**config.mk**
```make
export PLATFORM = ihp-sg13g2
export DESIGN_NAME = clk_div_multi_flat
export DESIGN_NICKNAME = d
export VERILOG_FILES = /design/src/rtl/clk_div_pkg.sv /design/src/rtl/clk_div_multi_if.sv /design/src/rtl/clk_div_ch.sv /design/src/rtl/clk_div_multi.sv /design/src/flat_wrapper.sv
export SDC_FILE = /design/constraint.sdc
export NUM_CORES = 1
export LEC_CHECK = 0
export ABC_AREA = 1
export BUFFER_PORTS_ARGS = -buffer_cell sg13g2_buf_2
export CORE_ASPECT_RATIO = 0.6
export CORE_MARGIN = 20
export CORE_UTILIZATION = 43
export CTS_BUF_LIST = sg13g2_buf_8
export DETAILED_ROUTE_END_ITERATION = 8
export GPL_ROUTABILITY_DRIVEN = 0
export PLACE_DENSITY = 0.66
export REMOVE_ABC_BUFFERS = 1
export SYNTH_ARGS = -nofsm -noshare
export SYNTH_HDL_FRONTEND = slang
export SYNTH_SLANG_ARGS = --single-unit
export TNS_END_PERCENT = 1
```
**constraint.sdc**
```tcl
create_clock -name clk_100Mhz -period 1.2 [get_ports clk_100Mhz]
set_input_delay 0.24 -clock clk_100Mhz [delete_from_list [all_inputs] [get_ports clk_100Mhz]]
set_output_delay 0.24 -clock clk_100Mhz [all_outputs]
set_load 0.005 [all_outputs]
```
**src/rtl/clk_div_pkg.sv**
```systemverilog
// ---------------------------------------------------------------------------
// clk_div_pkg
// Shared constants and helpers for the multi-channel clock divider.
//   CLK_DIV_MIN  smallest legal divisor
//   DIV_DEFAULT  divisor every channel holds after reset (4 => 25 MHz)
//   ch_w()       width of a channel-select field, never narrower than 1 bit
// ---------------------------------------------------------------------------
package clk_div_pkg;

    localparam int CLK_DIV_MIN = 2;
    localparam int DIV_DEFAULT = 4;

    function automatic int ch_w(input int num_ch);
        return (num_ch > 1) ? $clog2(num_ch) : 1;
    endfunction

endpackage

```
**src/rtl/clk_div_multi_if.sv**
```systemverilog
// ---------------------------------------------------------------------------
// clk_div_multi_if
// Divisor configuration port (valid/ready request with error pulse).
//   cfg_valid  master -> slave  request
//   cfg_ch     master -> slave  target channel
//   cfg_div    master -> slave  requested divisor
//   cfg_ready  slave -> master  addressed channel has no update pending
//   cfg_err    slave -> master  one-cycle pulse, last accepted request was illegal
// ---------------------------------------------------------------------------
interface clk_div_multi_if
    import clk_div_pkg::*;
#(
    parameter int NUM_CH = 4,
    parameter int CNT_W  = 8
) ();

    localparam int CW = ch_w(NUM_CH);

    logic             cfg_valid;
    logic             cfg_ready;
    logic [CW-1:0]    cfg_ch;
    logic [CNT_W-1:0] cfg_div;
    logic             cfg_err;

    modport master (
        output cfg_valid, cfg_ch, cfg_div,
        input  cfg_ready, cfg_err
    );

    modport slave (
        input  cfg_valid, cfg_ch, cfg_div,
        output cfg_ready, cfg_err
    );

endinterface

```
**src/rtl/clk_div_ch.sv**
```systemverilog
// ---------------------------------------------------------------------------
// clk_div_ch
// One divider channel: counter, active divisor, shadow divisor, pending flag
// and the registered level/strobe outputs.
//   clk_i       clock
//   rst_i       synchronous active-high reset
//   en_i        run enable; low holds the counter at 0 and outputs low
//   sync_i      forces counter to 0 (phase alignment), applies pending divisor
//   load_i      legal request accepted for this channel this edge
//   load_div_i  divisor carried by that request
//   pending_o   shadow divisor waiting for a period boundary
//   clk_div_o   divided clock level
//   clk_en_o    one-cycle strobe per period
// ---------------------------------------------------------------------------
module clk_div_ch
    import clk_div_pkg::*;
#(
    parameter int CNT_W       = 8,
    parameter int DIV_DEFAULT = clk_div_pkg::DIV_DEFAULT
) (
    input  logic             clk_i,
    input  logic             rst_i,
    input  logic             en_i,
    input  logic             sync_i,
    input  logic             load_i,
    input  logic [CNT_W-1:0] load_div_i,
    output logic             pending_o,
    output logic             clk_div_o,
    output logic             clk_en_o
);

    logic [CNT_W-1:0] cnt_q, cnt_d;
    logic [CNT_W-1:0] div_q, div_d;
    logic [CNT_W-1:0] shadow_q, shadow_d;
    logic             pending_q, pending_d;
    logic             clk_div_q, clk_div_d;
    logic             clk_en_q, clk_en_d;
    logic             wrap;

    always_comb begin
        cnt_d     = cnt_q;
        div_d     = div_q;
        shadow_d  = shadow_q;
        pending_d = pending_q;
        clk_div_d = 1'b0;
        clk_en_d  = 1'b0;
        // div_q >= 2 always, so div_q-1 cannot underflow
        wrap      = (cnt_q == div_q - CNT_W'(1));

        if (sync_i || !en_i) begin
            // Idle/aligned channel: no period in flight, so a pending divisor is safe to take now
            cnt_d = '0;
            if (pending_q) begin
                div_d     = shadow_q;
                pending_d = 1'b0;
            end
        end else begin
            cnt_d     = wrap ? '0 : cnt_q + CNT_W'(1);
            clk_en_d  = wrap;
            clk_div_d = (cnt_q < (div_q >> 1));
            if (wrap && pending_q) begin
                div_d     = shadow_q;
                pending_d = 1'b0;
            end
        end

        // The top only loads when pending is clear, so this never collides with an apply
        // above; a load coinciding with a wrap waits for the following wrap.
        if (load_i) begin
            shadow_d  = load_div_i;
            pending_d = 1'b1;
        end
    end

    always_ff @(posedge clk_i) begin
        if (rst_i) begin
            cnt_q     <= '0;
            div_q     <= CNT_W'(DIV_DEFAULT);
            shadow_q  <= CNT_W'(DIV_DEFAULT);
            pending_q <= 1'b0;
            clk_div_q <= 1'b0;
            clk_en_q  <= 1'b0;
        end else begin
            cnt_q     <= cnt_d;
            div_q     <= div_d;
            shadow_q  <= shadow_d;
            pending_q <= pending_d;
            clk_div_q <= clk_div_d;
            clk_en_q  <= clk_en_d;
        end
    end

    assign pending_o = pending_q;
    assign clk_div_o = clk_div_q;
    assign clk_en_o  = clk_en_q;

endmodule

```
**src/rtl/clk_div_multi.sv**
```systemverilog
// ---------------------------------------------------------------------------
// clk_div_multi
// N-channel programmable clock divider producing divided levels and
// clock-enable strobes from clk_100Mhz. Divisors are reprogrammable through
// the cfg interface and take effect only at a period boundary.
//   clk_100Mhz    clock
//   Reset         synchronous active-high reset
//   ch_enable     per-channel run enable
//   cfg           configuration port (slave side of clk_div_multi_if)
//   sync_start    phase-align all channels (only with CLK_DIV_SYNC_EN)
//   clk_div_out   divided clock level per channel
//   clk_en_pulse  one-cycle strobe per channel per period
// Optional feature: define CLK_DIV_SYNC_EN to add the sync_start port.
// ---------------------------------------------------------------------------
module clk_div_multi
    import clk_div_pkg::*;
#(
    parameter int NUM_CH      = 4,
    parameter int CNT_W       = 8,
    parameter int DIV_DEFAULT = clk_div_pkg::DIV_DEFAULT
) (
    input  logic              clk_100Mhz,
    input  logic              Reset,
    input  logic [NUM_CH-1:0] ch_enable,
    clk_div_multi_if.slave    cfg,
`ifdef CLK_DIV_SYNC_EN
    input  logic              sync_start,
`endif
    output logic [NUM_CH-1:0] clk_div_out,
    output logic [NUM_CH-1:0] clk_en_pulse
);

    localparam int CW = ch_w(NUM_CH);

    logic [NUM_CH-1:0] ch_hit;
    logic [NUM_CH-1:0] pending;
    logic [NUM_CH-1:0] load;
    logic              cfg_ready_w;
    logic              legal_div;
    logic              accept;
    logic              sync_w;
    logic              err_q, err_d;

`ifdef CLK_DIV_SYNC_EN
    assign sync_w = sync_start;
`else
    assign sync_w = 1'b0;
`endif

    // Out-of-range channels match no ch_hit bit: they read as ready so the
    // request is consumed and flagged rather than stalling the master.
    always_comb begin
        ch_hit      = '0;
        cfg_ready_w = 1'b1;
        for (int i = 0; i < NUM_CH; i++) begin
            ch_hit[i] = (cfg.cfg_ch == CW'(i));
            if (ch_hit[i]) begin
                cfg_ready_w = ~pending[i];
            end
        end
    end

    assign legal_div = (cfg.cfg_div >= CNT_W'(CLK_DIV_MIN));
    assign accept    = cfg.cfg_valid & cfg_ready_w;
    assign load      = (accept && legal_div) ? ch_hit : '0;
    assign err_d     = accept & ~(legal_div & (|ch_hit));

    always_ff @(posedge clk_100Mhz) begin
        if (Reset) begin
            err_q <= 1'b0;
        end else begin
            err_q <= err_d;
        end
    end

    assign cfg.cfg_ready = cfg_ready_w;
    assign cfg.cfg_err   = err_q;

    for (genvar i = 0; i < NUM_CH; i++) begin : g_ch
        clk_div_ch #(
            .CNT_W       (CNT_W),
            .DIV_DEFAULT (DIV_DEFAULT)
        ) u_ch (
            .clk_i      (clk_100Mhz),
            .rst_i      (Reset),
            .en_i       (ch_enable[i]),
            .sync_i     (sync_w),
            .load_i     (load[i]),
            .load_div_i (cfg.cfg_div),
            .pending_o  (pending[i]),
            .clk_div_o  (clk_div_out[i]),
            .clk_en_o   (clk_en_pulse[i])
        );
    end

endmodule
```
**src/flat_wrapper.sv**
```systemverilog
// flat-port wrapper written by rule: the top's interface ports become plain ports
module clk_div_multi_flat import clk_div_pkg::*;
#(
    parameter int NUM_CH      = 4,
    parameter int CNT_W       = 8,
    parameter int DIV_DEFAULT = clk_div_pkg::DIV_DEFAULT
)
  (clk_100Mhz, Reset, ch_enable, clk_div_out, clk_en_pulse, cfg_cfg_valid, cfg_cfg_ch, cfg_cfg_div, cfg_cfg_ready, cfg_cfg_err);
  clk_div_multi_if #(.NUM_CH(NUM_CH), .CNT_W(CNT_W)) cfg_i ();
  input  logic clk_100Mhz;
  input  logic Reset;
  input  logic [NUM_CH-1:0] ch_enable;
  output logic [NUM_CH-1:0] clk_div_out;
  output logic [NUM_CH-1:0] clk_en_pulse;
  input wire logic [$bits(cfg_i.cfg_valid)-1:0] cfg_cfg_valid;
  input wire logic [$bits(cfg_i.cfg_ch)-1:0] cfg_cfg_ch;
  input wire logic [$bits(cfg_i.cfg_div)-1:0] cfg_cfg_div;
  output wire logic [$bits(cfg_i.cfg_ready)-1:0] cfg_cfg_ready;
  output wire logic [$bits(cfg_i.cfg_err)-1:0] cfg_cfg_err;
  assign cfg_i.cfg_valid = cfg_cfg_valid;
  assign cfg_i.cfg_ch = cfg_cfg_ch;
  assign cfg_i.cfg_div = cfg_cfg_div;
  assign cfg_cfg_ready = cfg_i.cfg_ready;
  assign cfg_cfg_err = cfg_i.cfg_err;
  clk_div_multi #(.NUM_CH(NUM_CH), .CNT_W(CNT_W), .DIV_DEFAULT(DIV_DEFAULT)) u_core (.clk_100Mhz(clk_100Mhz), .Reset(Reset), .ch_enable(ch_enable), .cfg(cfg_i), .clk_div_out(clk_div_out), .clk_en_pulse(clk_en_pulse));
endmodule
```
==> impl_metrics.env, run 1 <==
export IMPL_status="finished with violations"
export IMPL_violations="fanout limit, setup timing"
export IMPL_drt_wirelength_per_cell_um=17.48
export IMPL_die_w_um=245.5
export IMPL_yosys_warnings=1
export IMPL_relSlewSlack_pct=90.78
export IMPL_grtUsageTotal_pct=6.589
export IMPL_clockBufferDepth=2
export IMPL_drc=0
export IMPL_drive_gt1_share_pct=14.40
export IMPL_holdCritStartpoint="ch_enable[0]"
export IMPL_netlist_instances=786
export IMPL_arrival_ns=1.47
export IMPL_regToRegSetupSlack_ns=-0.16
export IMPL_tritoncts="done"
export IMPL_ys_seq_elements=109
export IMPL_dpl_cell_count=1060
export IMPL_layout_commonest_cell="nand2_1"
export IMPL_row_count=31
export IMPL_hold_viol=0
export IMPL_antenna_found_initial=0
export IMPL_min_path_type="input port to flop"
export IMPL_htreeDepth=4
export IMPL_die_h_um=163.3
export IMPL_wirelength_um=19060
export IMPL_ant_nets=0
export IMPL_die_area_um2=40100
export IMPL_root_buffer="buf_8"
export IMPL_final_util_pct=57.69
export IMPL_crit_chain="nor2_2 > nand3_1 > buf_4 > nor2_2 > nand3b_1 > nand2_1 > nor2_2 > nor2_2 > nand2_2 > nand2_2 > nand2_2 > nand2_1 > nor2b_1"
export IMPL_skew_ns=0.005885
export IMPL_first_iter_violations=179
export IMPL_crit_path_top_delay_cell="dfrbpq_2"
export IMPL_grt_first_pass_wirelength_um=31760
export IMPL_r2r_start="u_core.g_ch[2].u_ch.div_q[0]$_SDFFE_PP0P_"
export IMPL_whs_ns=0.2169
export IMPL_fin_crit_ns=1.357
export IMPL_clk_latency_ns=0.24
export IMPL_power_w=0.007515
export IMPL_fin_nets=1106
export IMPL_synth_flop_cell="dfrbpq_1"
export IMPL_p_leak_nw=685.9
export IMPL_vias_per_cell=4.953
export IMPL_critPathRequiredTime_ns=1.31
export IMPL_slowest_delay_ns=0.19
export IMPL_worstMarginPinSlew_ns=0.2311
export IMPL_setup_slack_ns=-0.1575
export IMPL_numCtsBuffers=17
export IMPL_synth_avg_cell_area_um2=13.86
export IMPL_holdPathEnd="u_core.g_ch[0].u_ch.pending_o$_SDFFE_PP0P_"
export IMPL_synthesis_area_um2=10900
export IMPL_vdd_drop_max_uv=7990
export IMPL_place_ws_ns=-0.2429
export IMPL_r2r_end="u_core.g_ch[2].u_ch.div_q[6]$_SDFFE_PP0P_"
export IMPL_setup_viol=69
export IMPL_grt_pass1_vias=5702
export IMPL_syn_to_final_growth_pct=27.14
export IMPL_fmax_ghz=0.7367
export IMPL_grt_start_max_net_pins=17
export IMPL_worstSetupPathType="flop to flop"
export IMPL_synth_cell_types=23
export IMPL_cts_hold_buf=0
export IMPL_maxCapViolations=0
export IMPL_r2r_cells=13
export IMPL_power_density_nw_per_um2=542.4
export IMPL_tapCellCount=0
export IMPL_path_common_cell="nor2_2"
export IMPL_port_buffers=26
export IMPL_drv_fanout=1
export IMPL_synth_seq_area_share_pct=49.00
export IMPL_rsz0062_at_grt="true"
export IMPL_startpoint_type="flop"
export IMPL_dr_pass1_iters=4
export IMPL_path_clk_slew_ns=0.03
export IMPL_io_pins=27
export IMPL_final_cell_mix="146 x nand2_1, 144 x buf_1, 110 x inv_1, 109 x tiehi, 103 x dfrbpq_1"
export IMPL_vias=5399
export IMPL_fin_crit_sh_pct=113.1
export IMPL_cp_max_fo=8
export IMPL_cts_sinks=109
export IMPL_drv_slew=0
export IMPL_overflow=0
export IMPL_finalNonFillerCells=1090
export IMPL_hold_depth=3
export IMPL_core_area_um2=24020
export IMPL_num_antenna_cells=0
export IMPL_dp_hpwl_um=15210
export IMPL_start_util_pct=45.37
export IMPL_endpoint_kind="flop"
## report_power, final
| part | switching, W | internal [W] |
|---|---|---|
| sequential | 0.0000269 | 0.00501 |
| clock | 0.000861 | 0.00104 |
| combinational | 0.000344 | 0.000232 |
| total | 0.00123 | 0.00628 |
## per-layer routing
layer / wire (um) / vias to the layer above / global-route usage [%] / share of wire [%]
Metal3: 9653 / 46 / 12.34 / 51
Metal1: - / 3111 / - / -
Metal4: 203 / 2 / 0.05600 / 1.1
Metal2: 9189 / 2240 / 14.11 / 48
Metal5: 12 / - / 0 / 0.063
## through the flow
step | setup TNS, ns | cell area (um2)
3_5_place_dp | -15.16 | 13060
5_1_grt | -18.68 | 13850
6_report | -6.431 | 13850
2_1_floorplan | -17.68 | 11480
3_3_place_gp | -10.82 | 13030
4_1_cts | -7.143 | 13580
## how the worst max path moves through the flow
| stage | end | start | slack, ns |
|---|---|---|---|
| 2_1_floorplan | u_core.g_ch[1].u_ch.clk_div_o$_SDFF_PP0_ | Reset | -0.42 |
| 3_3_place_gp | u_core.g_ch[2].u_ch.shadow_q[4]$_SDFFE_PP0P_ | cfg_cfg_ch[0] | -0.19 |
| 3_5_place_dp | u_core.g_ch[2].u_ch.shadow_q[7]$_SDFFE_PP0P_ | cfg_cfg_ch[0] | -0.24 |
| 4_1_cts | u_core.g_ch[3].u_ch.div_q[1]$_SDFFE_PP0P_ | u_core.g_ch[3].u_ch.div_q[1]$_SDFFE_PP0P_ | -0.19 |
| 5_1_grt | u_core.g_ch[3].u_ch.div_q[1]$_SDFFE_PP0P_ | u_core.g_ch[3].u_ch.div_q[0]$_SDFFE_PP0P_ | -0.31 |
| 6_report | u_core.g_ch[2].u_ch.div_q[6]$_SDFFE_PP0P_ | u_core.g_ch[2].u_ch.div_q[0]$_SDFFE_PP0P_ | -0.16 |
## area by class of cell
class / instances / area [um2]
sequential: 109 / 5351
clock inverter: 3 / 16.33
clock buffer: 17 / 401.0
tie: 109 / 791.1
fill: 1379 / 10160
multi-input combinational: 535 / 4939
inverter: 113 / 644.1
timing repair buffer: 204 / 1713
## cells in the mapped netlist, types with 11 or more instances
library cell	number	area, um2
nand2_1	166	1205
inv_1	111	604.2
dfrbpq_1	109	5340
nor2_1	75	544.3
nand3_1	54	489.9
o21ai_1	45	408.2
a21oi_1	42	381.0
nor2b_1	30	272.2
buf_1	28	203.2
nor4_1	26	283.0
xnor2_1	20	290.3
a22oi_1	19	206.1
nor2_2	13	141.5
nand2_2	12	130.6
nor3_1	11	99.79
## sequential cells by signal, summed over array words and instances, names as in the netlist
signal and flops:
u_core.g_ch.u_ch.cnt_q 32, u_core.g_ch.u_ch.div_q 32, u_core.g_ch.u_ch.shadow_q 32, u_core.g_ch.u_ch.clk_div_o 4
u_core.g_ch.u_ch.clk_en_o 4, u_core.g_ch.u_ch.pending_o 4, u_core.cfg.cfg_err 1
## cells by family after synthesis
family	synth area share [%]
AO/OA/AOI/OAI	9.534
XOR/XNOR	3.197
buffers and inverters	7.543
flip-flops	49.00
other	0.06660
AND/OR/NAND/NOR	30.65
## timing repair
action / 4_1_cts / 5_1_grt
endpoints found under the setup margin: 87 / 105
pin swaps: 11 / 15
setup buffers: 2 / 8
resized for setup: 20 / 42
## worst max-delay path, delay by kind of cell (launching register included)
family	cells	cell delay, ns
buf+inv	1	0.10
flops	1	0.19
simple gates	12	0.95
Power figures use the tool's default switching activity.
==> run 2: changes to the inputs <==
Settings changed: CORE_UTILIZATION 43 to 54, PLACE_DENSITY 0.66 to 0.8.
==> impl_metrics.env, run 2 (same netlist as run 1, synthesis figures left out) <==
export IMPL_worstMarginPinSlew_ns=0.1931
export IMPL_grt_first_pass_wirelength_um=32410
export IMPL_min_path_type="input port to flop"
export IMPL_clk_latency_ns=0.23
export IMPL_drc=0
export IMPL_fmax_ghz=0.6922
export IMPL_holdCritStartpoint="ch_enable[2]"
export IMPL_cp_max_fo=4
export IMPL_fin_crit_ns=1.445
export IMPL_r2r_cells=14
export IMPL_root_buffer="buf_8"
export IMPL_cts_sinks=109
export IMPL_final_cell_mix="146 x nand2_1, 129 x buf_1, 110 x inv_1, 109 x tiehi, 103 x dfrbpq_1"
export IMPL_relSlewSlack_pct=92.30
export IMPL_wirelength_um=20240
export IMPL_drive_gt1_share_pct=14.88
export IMPL_worstSetupPathType="flop to flop"
export IMPL_setup_slack_ns=-0.2447
export IMPL_startpoint_type="flop"
export IMPL_clockBufferDepth=2
export IMPL_reg_top3="u_core.g_ch.u_ch.cnt_q (32), u_core.g_ch.u_ch.div_q (32), u_core.g_ch.u_ch.shadow_q (32)"
export IMPL_syn_to_final_growth_pct=26.37
export IMPL_worstSetupStartpoint="u_core.g_ch[1].u_ch.div_q[0]$_SDFFE_PP0P_"
export IMPL_grt_start_max_net_pins=17
export IMPL_whs_ns=0.2384
export IMPL_violations="fanout limit, setup timing"
export IMPL_critPathRequiredTime_ns=1.31
export IMPL_vias_per_cell=5.233
export IMPL_num_antenna_cells=0
export IMPL_setup_viol=73
export IMPL_overflow=0
export IMPL_vdd_drop_max_uv=15580
export IMPL_dr_pass1_iters=4
export IMPL_maxCapViolations=0
export IMPL_die_area_um2=33520
export IMPL_layout_commonest_cell="nand2_1"
export IMPL_endpoint_kind="flop"
export IMPL_ant_nets=0
export IMPL_hold_viol=0
export IMPL_numCtsBuffers=17
export IMPL_io_pins=27
export IMPL_r2r_start="u_core.g_ch[1].u_ch.div_q[0]$_SDFFE_PP0P_"
export IMPL_fin_crit_sh_pct=120.4
export IMPL_vias=5625
export IMPL_die_w_um=223.4
export IMPL_grt_pass1_vias=5726
export IMPL_drv_fanout=1
export IMPL_path_clk_slew_ns=0.03
export IMPL_core_area_um2=19360
export IMPL_tapCellCount=0
export IMPL_p_leak_nw=409.2
export IMPL_rsz0062_at_grt="true"
export IMPL_hold_depth=3
export IMPL_drt_wirelength_per_cell_um=18.82
export IMPL_first_iter_violations=251
export IMPL_fin_nets=1091
export IMPL_arrival_ns=1.55
export IMPL_start_util_pct=56.30
export IMPL_cts_hold_buf=0
export IMPL_drv_slew=0
export IMPL_htreeDepth=4
export IMPL_dp_hpwl_um=15480
export IMPL_skew_ns=0.003107
export IMPL_row_count=28
export IMPL_grtUsageTotal_pct=8.050
export IMPL_status="finished with violations"
export IMPL_die_h_um=150.0
export IMPL_final_util_pct=71.15
export IMPL_dpl_cell_count=1042
export IMPL_power_w=0.007510
export IMPL_power_density_nw_per_um2=545.4
export IMPL_antenna_found_initial=0
export IMPL_tritoncts="done"
export IMPL_finalNonFillerCells=1075
export IMPL_port_buffers=26
export IMPL_tns_ns=-8.958
==> run 2: cell count changes in the layout (fill, tap and decap cells not counted), moves of 2 or more <==
cell,delta
buf_1,-15
buf_2,+2
buf_4,-4
buf_8,+2
==> run 2: layout make-up <==
| class | instances | area, um2 |
|---|---|---|
| repair buffers | 189 | 1611 |
| inverters | 113 | 640.5 |
| clock buffers | 17 | 401.0 |
| clock inverters | 3 | 16.33 |
| fillers | 978 | 5585 |
| tie cells | 109 | 791.1 |
| multi-input cells | 535 | 4961 |
| flip-flops and latches | 109 | 5351 |
==> run 2: power breakdown <==
group	switching [W]	internal [W]
clock network	0.000845	0.00104
registers	0.0000292	0.00501
logic	0.000353	0.000229
total	0.00123	0.00628
==> run 2: final timing paths <==
path	slack (ns)	end
max	-0.24	u_core.g_ch[1].u_ch.div_q[7]$_SDFFE_PP0P_
min	0.24	u_core.g_ch[2].u_ch.clk_en_o$_SDFF_PP0_
max reg2reg	-0.24	u_core.g_ch[1].u_ch.div_q[7]$_SDFFE_PP0P_
min reg2reg	0.29	u_core.g_ch[1].u_ch.shadow_q[5]$_SDFFE_PP0P_
==> run 2: worst max-delay path, cell delays in order (launching register included) <==
cell      delay, ns
dfrbpq_2       0.18
nor2_2         0.08
nand3_1        0.18
buf_1          0.11
nand2_1        0.03
nand2_1        0.06
xnor2_1        0.07
nand2_1        0.08
nor2_2         0.07
nand2_2        0.09
nand2_2        0.06
nand2_2        0.06
buf_2          0.11
nand2_2        0.04
nor2b_1        0.09
==> run 2: metal layers <==
layer   routed length (um)  track usage [%]
Metal2                9944            18.18
Metal3                9724            14.45
Metal4                 556          0.01367
Metal5                  11                0
==> run 2: timing repair <==
item,CTS,global route
setup buffers,3,10
resized for setup,21,48
gates cloned,0,0
pin swaps,7,14
setup endpoints to repair,77,104
==> run 2: per-stage QoR <==
| stage | setup WS [ns] | area, um2 |
|---|---|---|
| 5_1_grt | -0.3537 | 13770 |
| 3_5_place_dp | -0.2258 | 12910 |
| 4_1_cts | -0.1754 | 13420 |
| 3_3_place_gp | -0.1702 | 12910 |
| 2_1_floorplan | -0.4180 | 11480 |
| 6_report | -0.2447 | 13770 |
